===== src/rtl/pc_fetch_ctrl_pkg.sv =====
// Shared encodings for the fetch controller: ProgramCounter operation codes and FSM states.
package pc_fetch_ctrl_pkg;

  localparam logic [2:0] PC_INC  = 3'd0;
  localparam logic [2:0] PC_HOLD = 3'd1;
  localparam logic [2:0] PC_LOAD = 3'd2;
  localparam logic [2:0] PC_REL  = 3'd3;

  typedef enum logic [1:0] {
    IDLE = 2'd0,
    REQ  = 2'd1,
    WAIT = 2'd2
  } fetchStateT;

endpackage


===== src/rtl/pc_fetch_ctrl_fetch_buffer.sv =====
// Circular FIFO of {instruction, pc} pairs between instruction memory and decode.
module fetch_buffer #(
  parameter int DEPTH = 2,
  parameter int XLEN  = 32,
  localparam int AW = $clog2(DEPTH),
  localparam int CW = AW + 1
) (
  input  logic            clk,
  input  logic            rst,
  input  logic            push,
  input  logic [XLEN-1:0] pushInstr,
  input  logic [XLEN-1:0] pushPc,
  input  logic            pop,
  input  logic            flush,
  output logic            headValid,
  output logic [XLEN-1:0] headInstr,
  output logic [XLEN-1:0] headPc,
  output logic [CW-1:0]   count
);

  logic [XLEN-1:0] instrMem [DEPTH];
  logic [XLEN-1:0] pcMem    [DEPTH];
  logic [AW-1:0]   rdPtr;
  logic [AW-1:0]   wrPtr;
  logic            doPush;
  logic            doPop;

  assign doPop  = pop && (count != '0);
  // A full buffer still accepts a push when the head leaves in the same cycle.
  assign doPush = push && ((count != CW'(DEPTH)) || doPop);

  always_ff @(posedge clk) begin
    if (rst || flush) begin
      rdPtr <= '0;
      wrPtr <= '0;
      count <= '0;
    end else begin
      if (doPush) wrPtr <= wrPtr + 1'b1;
      if (doPop)  rdPtr <= rdPtr + 1'b1;
      case ({doPush, doPop})
        2'b10:   count <= count + 1'b1;
        2'b01:   count <= count - 1'b1;
        default: count <= count;
      endcase
    end
  end

  always_ff @(posedge clk) begin
    if (doPush && !rst && !flush) begin
      instrMem[wrPtr] <= pushInstr;
      pcMem[wrPtr]    <= pushPc;
    end
  end

  assign headValid = (count != '0);
  assign headInstr = headValid ? instrMem[rdPtr] : '0;
  assign headPc    = headValid ? pcMem[rdPtr]    : '0;

endmodule


===== src/rtl/pc_fetch_ctrl.sv =====
// Fetch controller: steps the ProgramCounter, issues instruction reads one at a time,
// buffers returned words with their PC and presents them to decode; redirects flush.
module pc_fetch_ctrl
  import pc_fetch_ctrl_pkg::*;
#(
  parameter int DEPTH = 2,
  parameter int XLEN  = 32
) (
  input  logic            clk,
  input  logic            rst,
  input  logic [XLEN-1:0] pcReadData,
  output logic            pcWriteEnable,
  output logic [XLEN-1:0] pcWriteData,
  output logic [2:0]      pcOp,
  output logic            imem_req_valid,
  input  logic            imem_req_ready,
  output logic [XLEN-1:0] imem_addr,
  input  logic            imem_rsp_valid,
  input  logic [XLEN-1:0] imem_rsp_data,
  output logic            instr_valid,
  input  logic            instr_ready,
  output logic [XLEN-1:0] instr_data,
  output logic [XLEN-1:0] instr_pc,
  input  logic            redirect_valid,
  input  logic            redirect_rel,
  input  logic [XLEN-1:0] redirect_target,
  output fetchStateT      dbgState
);

  localparam int CW = $clog2(DEPTH) + 1;

  // Handshakes: a transfer happens on a cycle where valid and ready are both high at the
  // rising edge; valid never depends on ready, and payload is held only while valid is high.

  fetchStateT      state;
  fetchStateT      stateNext;
  logic            dropQ;
  logic            dropNext;
  logic [XLEN-1:0] pcQ;
  logic [CW-1:0]   count;
  logic            reqAccept;
  logic            stillOut;
  logic            push;
  logic            pop;
  logic            flush;
  logic [2:0]      opSel;

  // Only ask memory when the answer is guaranteed a slot in the buffer.
  assign imem_req_valid = (state == REQ) && (count < CW'(DEPTH));
  assign imem_addr      = imem_req_valid ? pcReadData : '0;
  assign reqAccept      = imem_req_valid && imem_req_ready;
  assign stillOut       = (state == WAIT) && !imem_rsp_valid;

  always_comb begin
    stateNext   = state;
    dropNext    = dropQ;
    opSel       = PC_HOLD;
    pcWriteData = '0;
    push        = 1'b0;
    pop         = instr_valid && instr_ready;
    flush       = 1'b0;

    case (state)
      IDLE: stateNext = REQ;
      REQ: begin
        if (reqAccept) begin
          stateNext = WAIT;
          opSel     = PC_INC;
        end
      end
      WAIT: begin
        if (imem_rsp_valid) begin
          push      = !dropQ;
          dropNext  = 1'b0;
          stateNext = REQ;
        end
      end
      default: stateNext = IDLE;
    endcase

    // A taken branch wins over everything; the one response still owed by memory
    // (already in flight, or accepted right now) must be thrown away when it lands.
    if (redirect_valid) begin
      opSel       = redirect_rel ? PC_REL : PC_LOAD;
      pcWriteData = redirect_target;
      flush       = 1'b1;
      push        = 1'b0;
      pop         = 1'b0;
      dropNext    = stillOut || reqAccept;
      stateNext   = (stillOut || reqAccept) ? WAIT : REQ;
    end
  end

  assign pcWriteEnable = (opSel != PC_HOLD);
  assign pcOp          = pcWriteEnable ? opSel : 3'd0;

  always_ff @(posedge clk) begin
    if (rst) begin
      state <= IDLE;
      dropQ <= 1'b0;
      pcQ   <= '0;
    end else begin
      state <= stateNext;
      dropQ <= dropNext;
      if (reqAccept) pcQ <= pcReadData;
    end
  end

  fetch_buffer #(
    .DEPTH(DEPTH),
    .XLEN (XLEN)
  ) u_buffer (
    .clk      (clk),
    .rst      (rst),
    .push     (push),
    .pushInstr(imem_rsp_data),
    .pushPc   (pcQ),
    .pop      (pop),
    .flush    (flush),
    .headValid(instr_valid),
    .headInstr(instr_data),
    .headPc   (instr_pc),
    .count    (count)
  );

  assign dbgState = state;

endmodule

===== config.mk =====
export PLATFORM = asap7
export DESIGN_NAME = pc_fetch_ctrl
export DESIGN_NICKNAME = d
export VERILOG_FILES = /design/src/rtl/pc_fetch_ctrl_pkg.sv /design/src/rtl/pc_fetch_ctrl_fetch_buffer.sv /design/src/rtl/pc_fetch_ctrl.sv
export SDC_FILE = /design/constraint.sdc
export NUM_CORES = 1
export LEC_CHECK = 0
export BUFFER_PORTS_ARGS = -buffer_cell BUFx2_ASAP7_75t_R
export CORE_UTILIZATION = 28
export CORNER = BC
export CTS_CLUSTER_DIAMETER = 15
export DETAILED_ROUTE_END_ITERATION = 6
export GPL_ROUTABILITY_DRIVEN = 0
export HOLD_SLACK_MARGIN = 2.0
export PLACE_DENSITY = 0.59
export REMOVE_ABC_BUFFERS = 1
export SLEW_MARGIN = 10
export SYNTH_ARGS = -nofsm -noshare
export SYNTH_HDL_FRONTEND = slang
export SYNTH_SLANG_ARGS = --single-unit

===== constraint.sdc =====
# times in ps, capacitances in fF
create_clock -name clk -period 410 [get_ports clk]
set_input_delay 0 -clock clk [delete_from_list [all_inputs] [get_ports clk]]
set_output_delay 0 -clock clk [all_outputs]
set_load 1 [all_outputs]

==> results.py, run 1 <==
metrics = {
    "clock_network": {
        "cts-buffers-inserted": 17,
        "tritoncts": "done",
        "cts.clk_slew.worst_paths_ps": 13,
        "cts-root-buf": "BUFx4",
        "cts_buffer_depth": 2,
        "postCtsSetupRepairBufs": 0,
        "htree_levels": 4,
        "ctsHoldBuffers": 255,
        "cts.sink_count": 168,
        "cts_resized": 0,
        "insertion_delay_ps": 65,
    },
    "finish": {
        "fillers": 2021,
        "fin_nets": 1548,
        "final_cells": 1607,
        "syn2layout_area_growth_pct": 39.3,
        "antenna_cells": 0,
        "layout-drive-gt1-share": 0.558,
    },
    "global_routing": {
        "grt_pass1_vias": 9650,
        "grt_pass1_wl_mm": 4.86,
        "grt_max_degree": 76,
        "grt_usage": 0.0747,
        "gr-total-overflow": 0,
    },
    "die": {
        "initial_core_util": 0.284,
        "rows": 75,
        "core_region_area_sq_um": 414,
        "pin_count": 239,
        "die_height_um": 22.5,
        "die-area_sq_um": 507,
        "fp.dieW_um": 22.5,
    },
    "worst_setup_path": {
        "crit_type": "flop to output pin",
        "path_cells": "INVx1 -> OR4x2 -> BUFx3 -> NAND2x1 -> BUFx2",
        "ff2ff_setup_slack_ps": 138,
        "cp-startpoint": "u_buffer.count[1]$_SDFFE_PP0P_",
        "critPathCapture": "pcWriteEnable",
        "cp-end-kind": "output pin",
        "reg2reg_from": "u_buffer.count[1]$_SDFFE_PP0P_",
        "critical-path-top-delay-family": "buffers and inverters",
        "r2r-end": "pcQ[10]$_SDFFE_PP0P_",
        "crit_required_ps": 410,
        "cp_slowest_cell": "OR4x2",
        "arrival_ps": 298,
        "rr_worst_depth": 6,
        "worstSetupStartpointType": "flop",
        "crit_buf_inv": 3,
        "crit_cells": 5,
        "crit_path_max_incr_delay_ps": 63,
        "critPathMaxFanout": 42,
    },
    "timing": {
        "slew_headroom": 0.411,
        "timing.final.crit_share": 0.726,
        "worst_slew_pin_slew_ps": 188,
        "finalCriticalPeriod_ps": 298,
        "rsz0062_at_grt": "false",
        "fmax_mhz": 3360,
        "hold_viol_final": 0,
        "fin_ws_ps": 112,
        "finClkSkew_ps": 4.26,
        "setup_violations": 0,
        "drv_slew": 0,
    },
    "synth": {
        "synth_seq_area_share": 0.416,
        "syn_area_sq_um": 118,
        "yosysUniqueCellTypes": 28,
        "synth-compound-area-share": 0.220,
        "synthAdderAreaFrac": 0,
        "ys_warn_count": 1,
        "synthSimpleGateAreaFrac": 0.254,
        "synthTopCellsByArea": "DFFHQNx1 42%, AND4x1 11%, OA211x2 9.7%, NAND2x1 7.4%, AOI21x1 6.7%",
        "synth_top_area_frac": 0.416,
        "synth_comb_area_leader": "simple AND/OR/NAND/NOR gates",
        "synth_top_area_cell": "DFFHQNx1",
        "synth-seq-cells": 168,
        "syn_area_per_cell_sq_um": 0.127,
        "synth_xor_area_frac": 0,
        "synth_cells": 925,
    },
    "pwr": {
        "powerDensity_nw_per_um2": 10000,
        "p_sw_frac": 0.244,
        "peakVddDrop_mv": 3.90,
        "comb_power_share": 0.160,
        "p_clk_frac": 0.372,
        "p_seq_frac": 0.469,
        "p_leak_nw": 110,
        "switchingPower_w": 0.000402,
        "intPower_w": 0.00125,
    },
    "drt": {
        "viasPerCell": 6.49,
        "totalWireLength_mm": 3.24,
        "wl_per_cell_um": 2.01,
        "drtAntennaViolNets": 0,
        "drt_iter0_markers": 205,
        "vias": 10429,
        "drc": 0,
        "drt_first_pass_iters": 4,
    },
    "run": {
        "drv_cap": 0,
    },
    "worst_hold_path": {
        "hold_path.class": "primary input to flop",
        "min_from": "imem_rsp_data[21]",
    },
    "place": {
        "preCtsSetupSlack_ps": 154,
        "dp_hpwl_mm": 1.93,
        "portBuffers": 237,
        "placed_cells": 1227,
    },
    "status": {
        "outcome": "completed",
    },
}
[stage by stage]
stage / area (sq um) / hold WS (ps) / setup TNS [ps] / total power (W) / util
floorplan: 110 / -5.27 / -2215 / 0.000925 / -
global placement: 133 / 16.0 / 0 / 0.000985 / 0.321
detailed placement: 133 / 16.3 / 0 / 0.000987 / 0.321
CTS: 157 / -43.3 / 0 / 0.00164 / 0.379
global route: 164 / 2.30 / 0 / 0.00169 / 0.396
finish: 164 / 5.36 / 0 / 0.00165 / 0.396
[how the worst min path moves through the flow]
stage,cells after the start,to,slack (ps)
6_report,7,u_buffer.instrMem[1][21]$_DFFE_PP_,5
5_1_grt,7,u_buffer.instrMem[1][21]$_DFFE_PP_,2
4_1_cts,3,u_buffer.instrMem[1][9]$_DFFE_PP_,-43
3_5_place_dp,2,dbgState[1]$_SDFFE_PP0P_,16
3_3_place_gp,2,dbgState[1]$_SDFFE_PP0P_,16
2_1_floorplan,1,dbgState[1]$_SDFFE_PP0P_,-5
[final cells by class]
cell class,instances,area [sq um],share of cell area
flip-flops and latches,168,49.0,0.299
tie cells,1,0.0437,0.000267
clock buffers,25,5.18,0.0315
inverters,106,4.69,0.0286
multi-input cells,551,56.0,0.341
clock inverters,6,0.569,0.00347
repair buffers,600,44.2,0.269
well taps,150,4.37,0.0267
[power by group through the flow]
stage | registers, W | logic (W) | clock network [W]
after global routing | 0.000775 | 0.000278 | 0.000639
after floorplan | 0.000788 | 0.000137 | 0
final | 0.000772 | 0.000263 | 0.000612
after global placement | 0.000792 | 0.000193 | 0
after detailed placement | 0.000793 | 0.000194 | 0
after CTS | 0.000772 | 0.000246 | 0.000622
[sequential cells by signal (all words and copies together), names as in the netlist, named ones only]
signal             count
dropQ                  1
u_buffer.wrPtr         1
pcQ                   32
dbgState               2
u_buffer.instrMem     64
u_buffer.rdPtr         1
u_buffer.pcMem        64
u_buffer.count         2
[worst register-to-register path: stages (launching register included)]
cell and delay, ps:
DFFHQNx1 56, INVx1 14, OR4x2 63, BUFx3 60, NAND2x1 36, OA211x2 22
BUFx2 13
[cells in the final DEF (no fill, tap or decap), types with 2 or more instances in the layout]
| cell | Yosys | routed |
|---|---|---|
| AO21x1 | 62 | 62 |
| AOI21x1 | 68 | 68 |
| AO21x2 | 4 | 4 |
| BUFx3 | 14 | 10 |
| BUFx2 | 71 | 588 |
| OA211x2 | 98 | 98 |
| OA21x2 | 3 | 3 |
| AND2x2 | 67 | 67 |
| INVx5 | 0 | 3 |
| INVx3 | 1 | 3 |
| BUFx6f | 8 | 4 |
| NAND3x2 | 1 | 2 |
| NAND2x1 | 99 | 99 |
| OR3x1 | 3 | 3 |
| BUFx24 | 0 | 3 |
| DFFHQNx1 | 168 | 167 |
| AND3x1 | 4 | 4 |
| BUFx10 | 0 | 16 |
| INVx1 | 103 | 103 |
| AND4x1 | 131 | 131 |
| BUFx4f | 6 | 3 |
| NOR2x1 | 3 | 2 |
| INVx2 | 2 | 2 |
[Yosys cell counts]
library cell and n:
NAND3x1 1, AO21x2 4, OR4x1 2, AO22x1 1
BUFx4f 6, INVx3 1, BUFx2 71, AND5x1 1
AO21x1 62, BUFx3 14, AOI21x1 68, NAND2x1 99
DFFHQNx1 168, NAND3x2 1, AO211x2 1, OA21x2 3
NOR2x1 3, OR5x1 1, AND4x1 131, AND2x2 67
AND3x1 4, BUFx6f 8, OA211x2 98, TIELOx1 1
INVx2 2, AND5x2 1, INVx1 103, OR3x1 3
[routing by layer]
layer  wire length, um  vias to the layer above  GRT usage
M3                1540                      567      0.147
M1                   -                     4237          -
M7                   0                        -          0
M2                1250                     5524      0.162
M6                   0                        0          0
M4                 374                      101     0.0418
M5                  75                        0     0.0149
[cells by family after synthesis]
kind of cell / Yosys count
other: 1
AND/OR/NAND/NOR: 314
flip-flops: 168
AO/OA/AOI/OAI: 237
buffers and inverters: 205
(Power assumes the default switching activity.)
==> run 2, diff against run 1 <==
clock period = 280 ps   (was 410 ps; I/O delays follow)
==> results.py, run 2 (same netlist as run 1, synthesis figures left out) <==
metrics = {
    "die": {
        "initial_core_util": 0.284,
        "fp.dieW_um": 22.5,
        "rows": 75,
        "core_region_area_sq_um": 414,
        "pin_count": 239,
        "die_height_um": 22.5,
        "die-area_sq_um": 507,
    },
    "drt": {
        "wl_per_cell_um": 1.97,
        "drc": 0,
        "viasPerCell": 6.42,
        "drt_first_pass_iters": 4,
        "drt_iter0_markers": 82,
        "totalWireLength_mm": 3.22,
        "vias": 10474,
        "drtAntennaViolNets": 0,
    },
    "clock_network": {
        "postCtsSetupRepairBufs": 0,
        "insertion_delay_ps": 64,
        "tritoncts": "done",
        "cts_buffer_depth": 2,
        "cts-root-buf": "BUFx4",
        "cts.clk_slew.worst_paths_ps": 13,
        "htree_levels": 4,
        "cts-buffers-inserted": 17,
        "cts.sink_count": 168,
    },
    "worst_setup_path": {
        "crit_required_ps": 336,
        "crit_path_max_incr_delay_ps": 49,
        "path_cells": "INVx3 -> AND5x2 -> BUFx6f -> AND4x1 -> BUFx2 -> AO21x1 -> BUFx2",
        "critPathMaxFanout": 101,
        "crit_type": "flop to flop",
        "critical_path.most_common_cell": "BUFx2",
        "crit_buf_inv": 4,
        "arrival_ps": 313,
        "worstSetupStartpointType": "flop",
        "cp_slowest_cell": "DFFHQNx1",
        "cp-end-kind": "flop",
        "critical-path-top-delay-family": "buffers and inverters",
    },
    "finish": {
        "syn2layout_area_growth_pct": 41.2,
        "mostFrequentLayoutCell": "BUFx2",
        "multi_input_area_sq_um": 56.0,
        "seq_area_sq_um": 49.0,
        "layout-drive-gt1-share": 0.565,
        "utilization": 0.401,
        "fillers": 2040,
        "fin_nets": 1572,
        "antenna_cells": 0,
        "reg_top3": "u_buffer.instrMem: 64 flops, u_buffer.pcMem: 64 flops, pcQ: 32 flops",
        "layout_common_cells": "602 x BUFx2, 167 x DFFHQNx1, 131 x AND4x1",
    },
    "timing": {
        "worst_slew_pin_slew_ps": 143,
        "fmax_mhz": 3900,
        "slew_headroom": 0.553,
        "drv_slew": 0,
        "hold_viol_final": 0,
        "rsz0062_at_grt": "false",
        "finalCriticalPeriod_ps": 256,
        "finClkSkew_ps": 3.80,
        "holdWs_ps": 5.07,
        "setup_violations": 0,
        "setup_tns_ps": 0,
        "timing.final.crit_share": 0.916,
    },
    "worst_hold_path": {
        "hold_path.class": "primary input to flop",
    },
    "pwr": {
        "p_total_w": 0.00240,
        "powerDensity_nw_per_um2": 14400,
        "p_leak_nw": 113,
        "peakVddDrop_mv": 4.67,
    },
    "place": {
        "portBuffers": 237,
        "dp_hpwl_mm": 1.94,
    },
    "run": {
        "drv_cap": 0,
    },
    "global_routing": {
        "grt_max_degree": 102,
        "grt_pass1_wl_mm": 4.84,
        "gr-total-overflow": 0,
        "grt_usage": 0.0742,
        "grt_pass1_vias": 9604,
    },
    "status": {
        "outcome": "completed",
    },
}
run 2: cell types whose count changed in the layout (fill, tap and decap cells not counted):
cell	change
BUFx4f	-3
INVx6	+1
BUFx6f	+7
BUFx12	+3
BUFx2	+14
CKINVDCx6p67	+1
BUFx24	-2
INVx3	+2
BUFx3	+2
run 2: path summary, 6_finish.rpt:
path	from	slack, ps	endpoint	depth (start not counted)
max reg2reg	dbgState[1]$_SDFFE_PP0P_	24	u_buffer.instrMem[1][7]$_DFFE_PP_	7
min reg2reg	u_buffer.pcMem[1][4]$_DFFE_PP_	36	u_buffer.pcMem[1][4]$_DFFE_PP_	1
min	pcReadData[13]	5	pcQ[13]$_SDFFE_PP0P_	6
max	dbgState[1]$_SDFFE_PP0P_	24	u_buffer.instrMem[1][7]$_DFFE_PP_	7
run 2: cell type report:
cell class | count | area share
Tie cell | 1 | 0.000263
Timing Repair Buffer | 624 | 0.279
Clock inverter | 10 | 0.00710
Sequential cell | 168 | 0.295
Multi-Input combinational cell | 551 | 0.337
Clock buffer | 22 | 0.0275
Inverter | 106 | 0.0282
Tap cell | 150 | 0.0263
run 2: per-layer routing:
layer	global-route usage	routed length (um)
M6	0	0
M4	0.0378	374
M5	0.0185	82
M3	0.142	1500
M2	0.166	1260
M7	0	0
run 2: stage by stage:
stage	cells	setup slack, ps	instance area (sq um)
floorplan	826	-182	110
global placement	1236	49.8	134
detailed placement	1236	48.3	134
CTS	1523	23.4	158
global route	1632	12.9	166
finish	1632	23.6	166
run 2: report_power, final:
| group | internal, W | switching (W) |
|---|---|---|
| Combinational | 0.000247 | 0.000148 |
| Clock | 0.000487 | 0.000386 |
| Sequential | 0.00105 | 0.0000760 |
| Total | 0.00179 | 0.000610 |
run 2: timing repair:
action,in CTS,in global routing
endpoints found under the hold margin,108,55
resized for setup,0,0
hold buffers,255,109
run 2: tightest hold or removal path: stages:
cell,delay (ps)
BUFx2,10
BUFx2,12
BUFx2,13
BUFx2,12
OA211x2,21
BUFx2,13
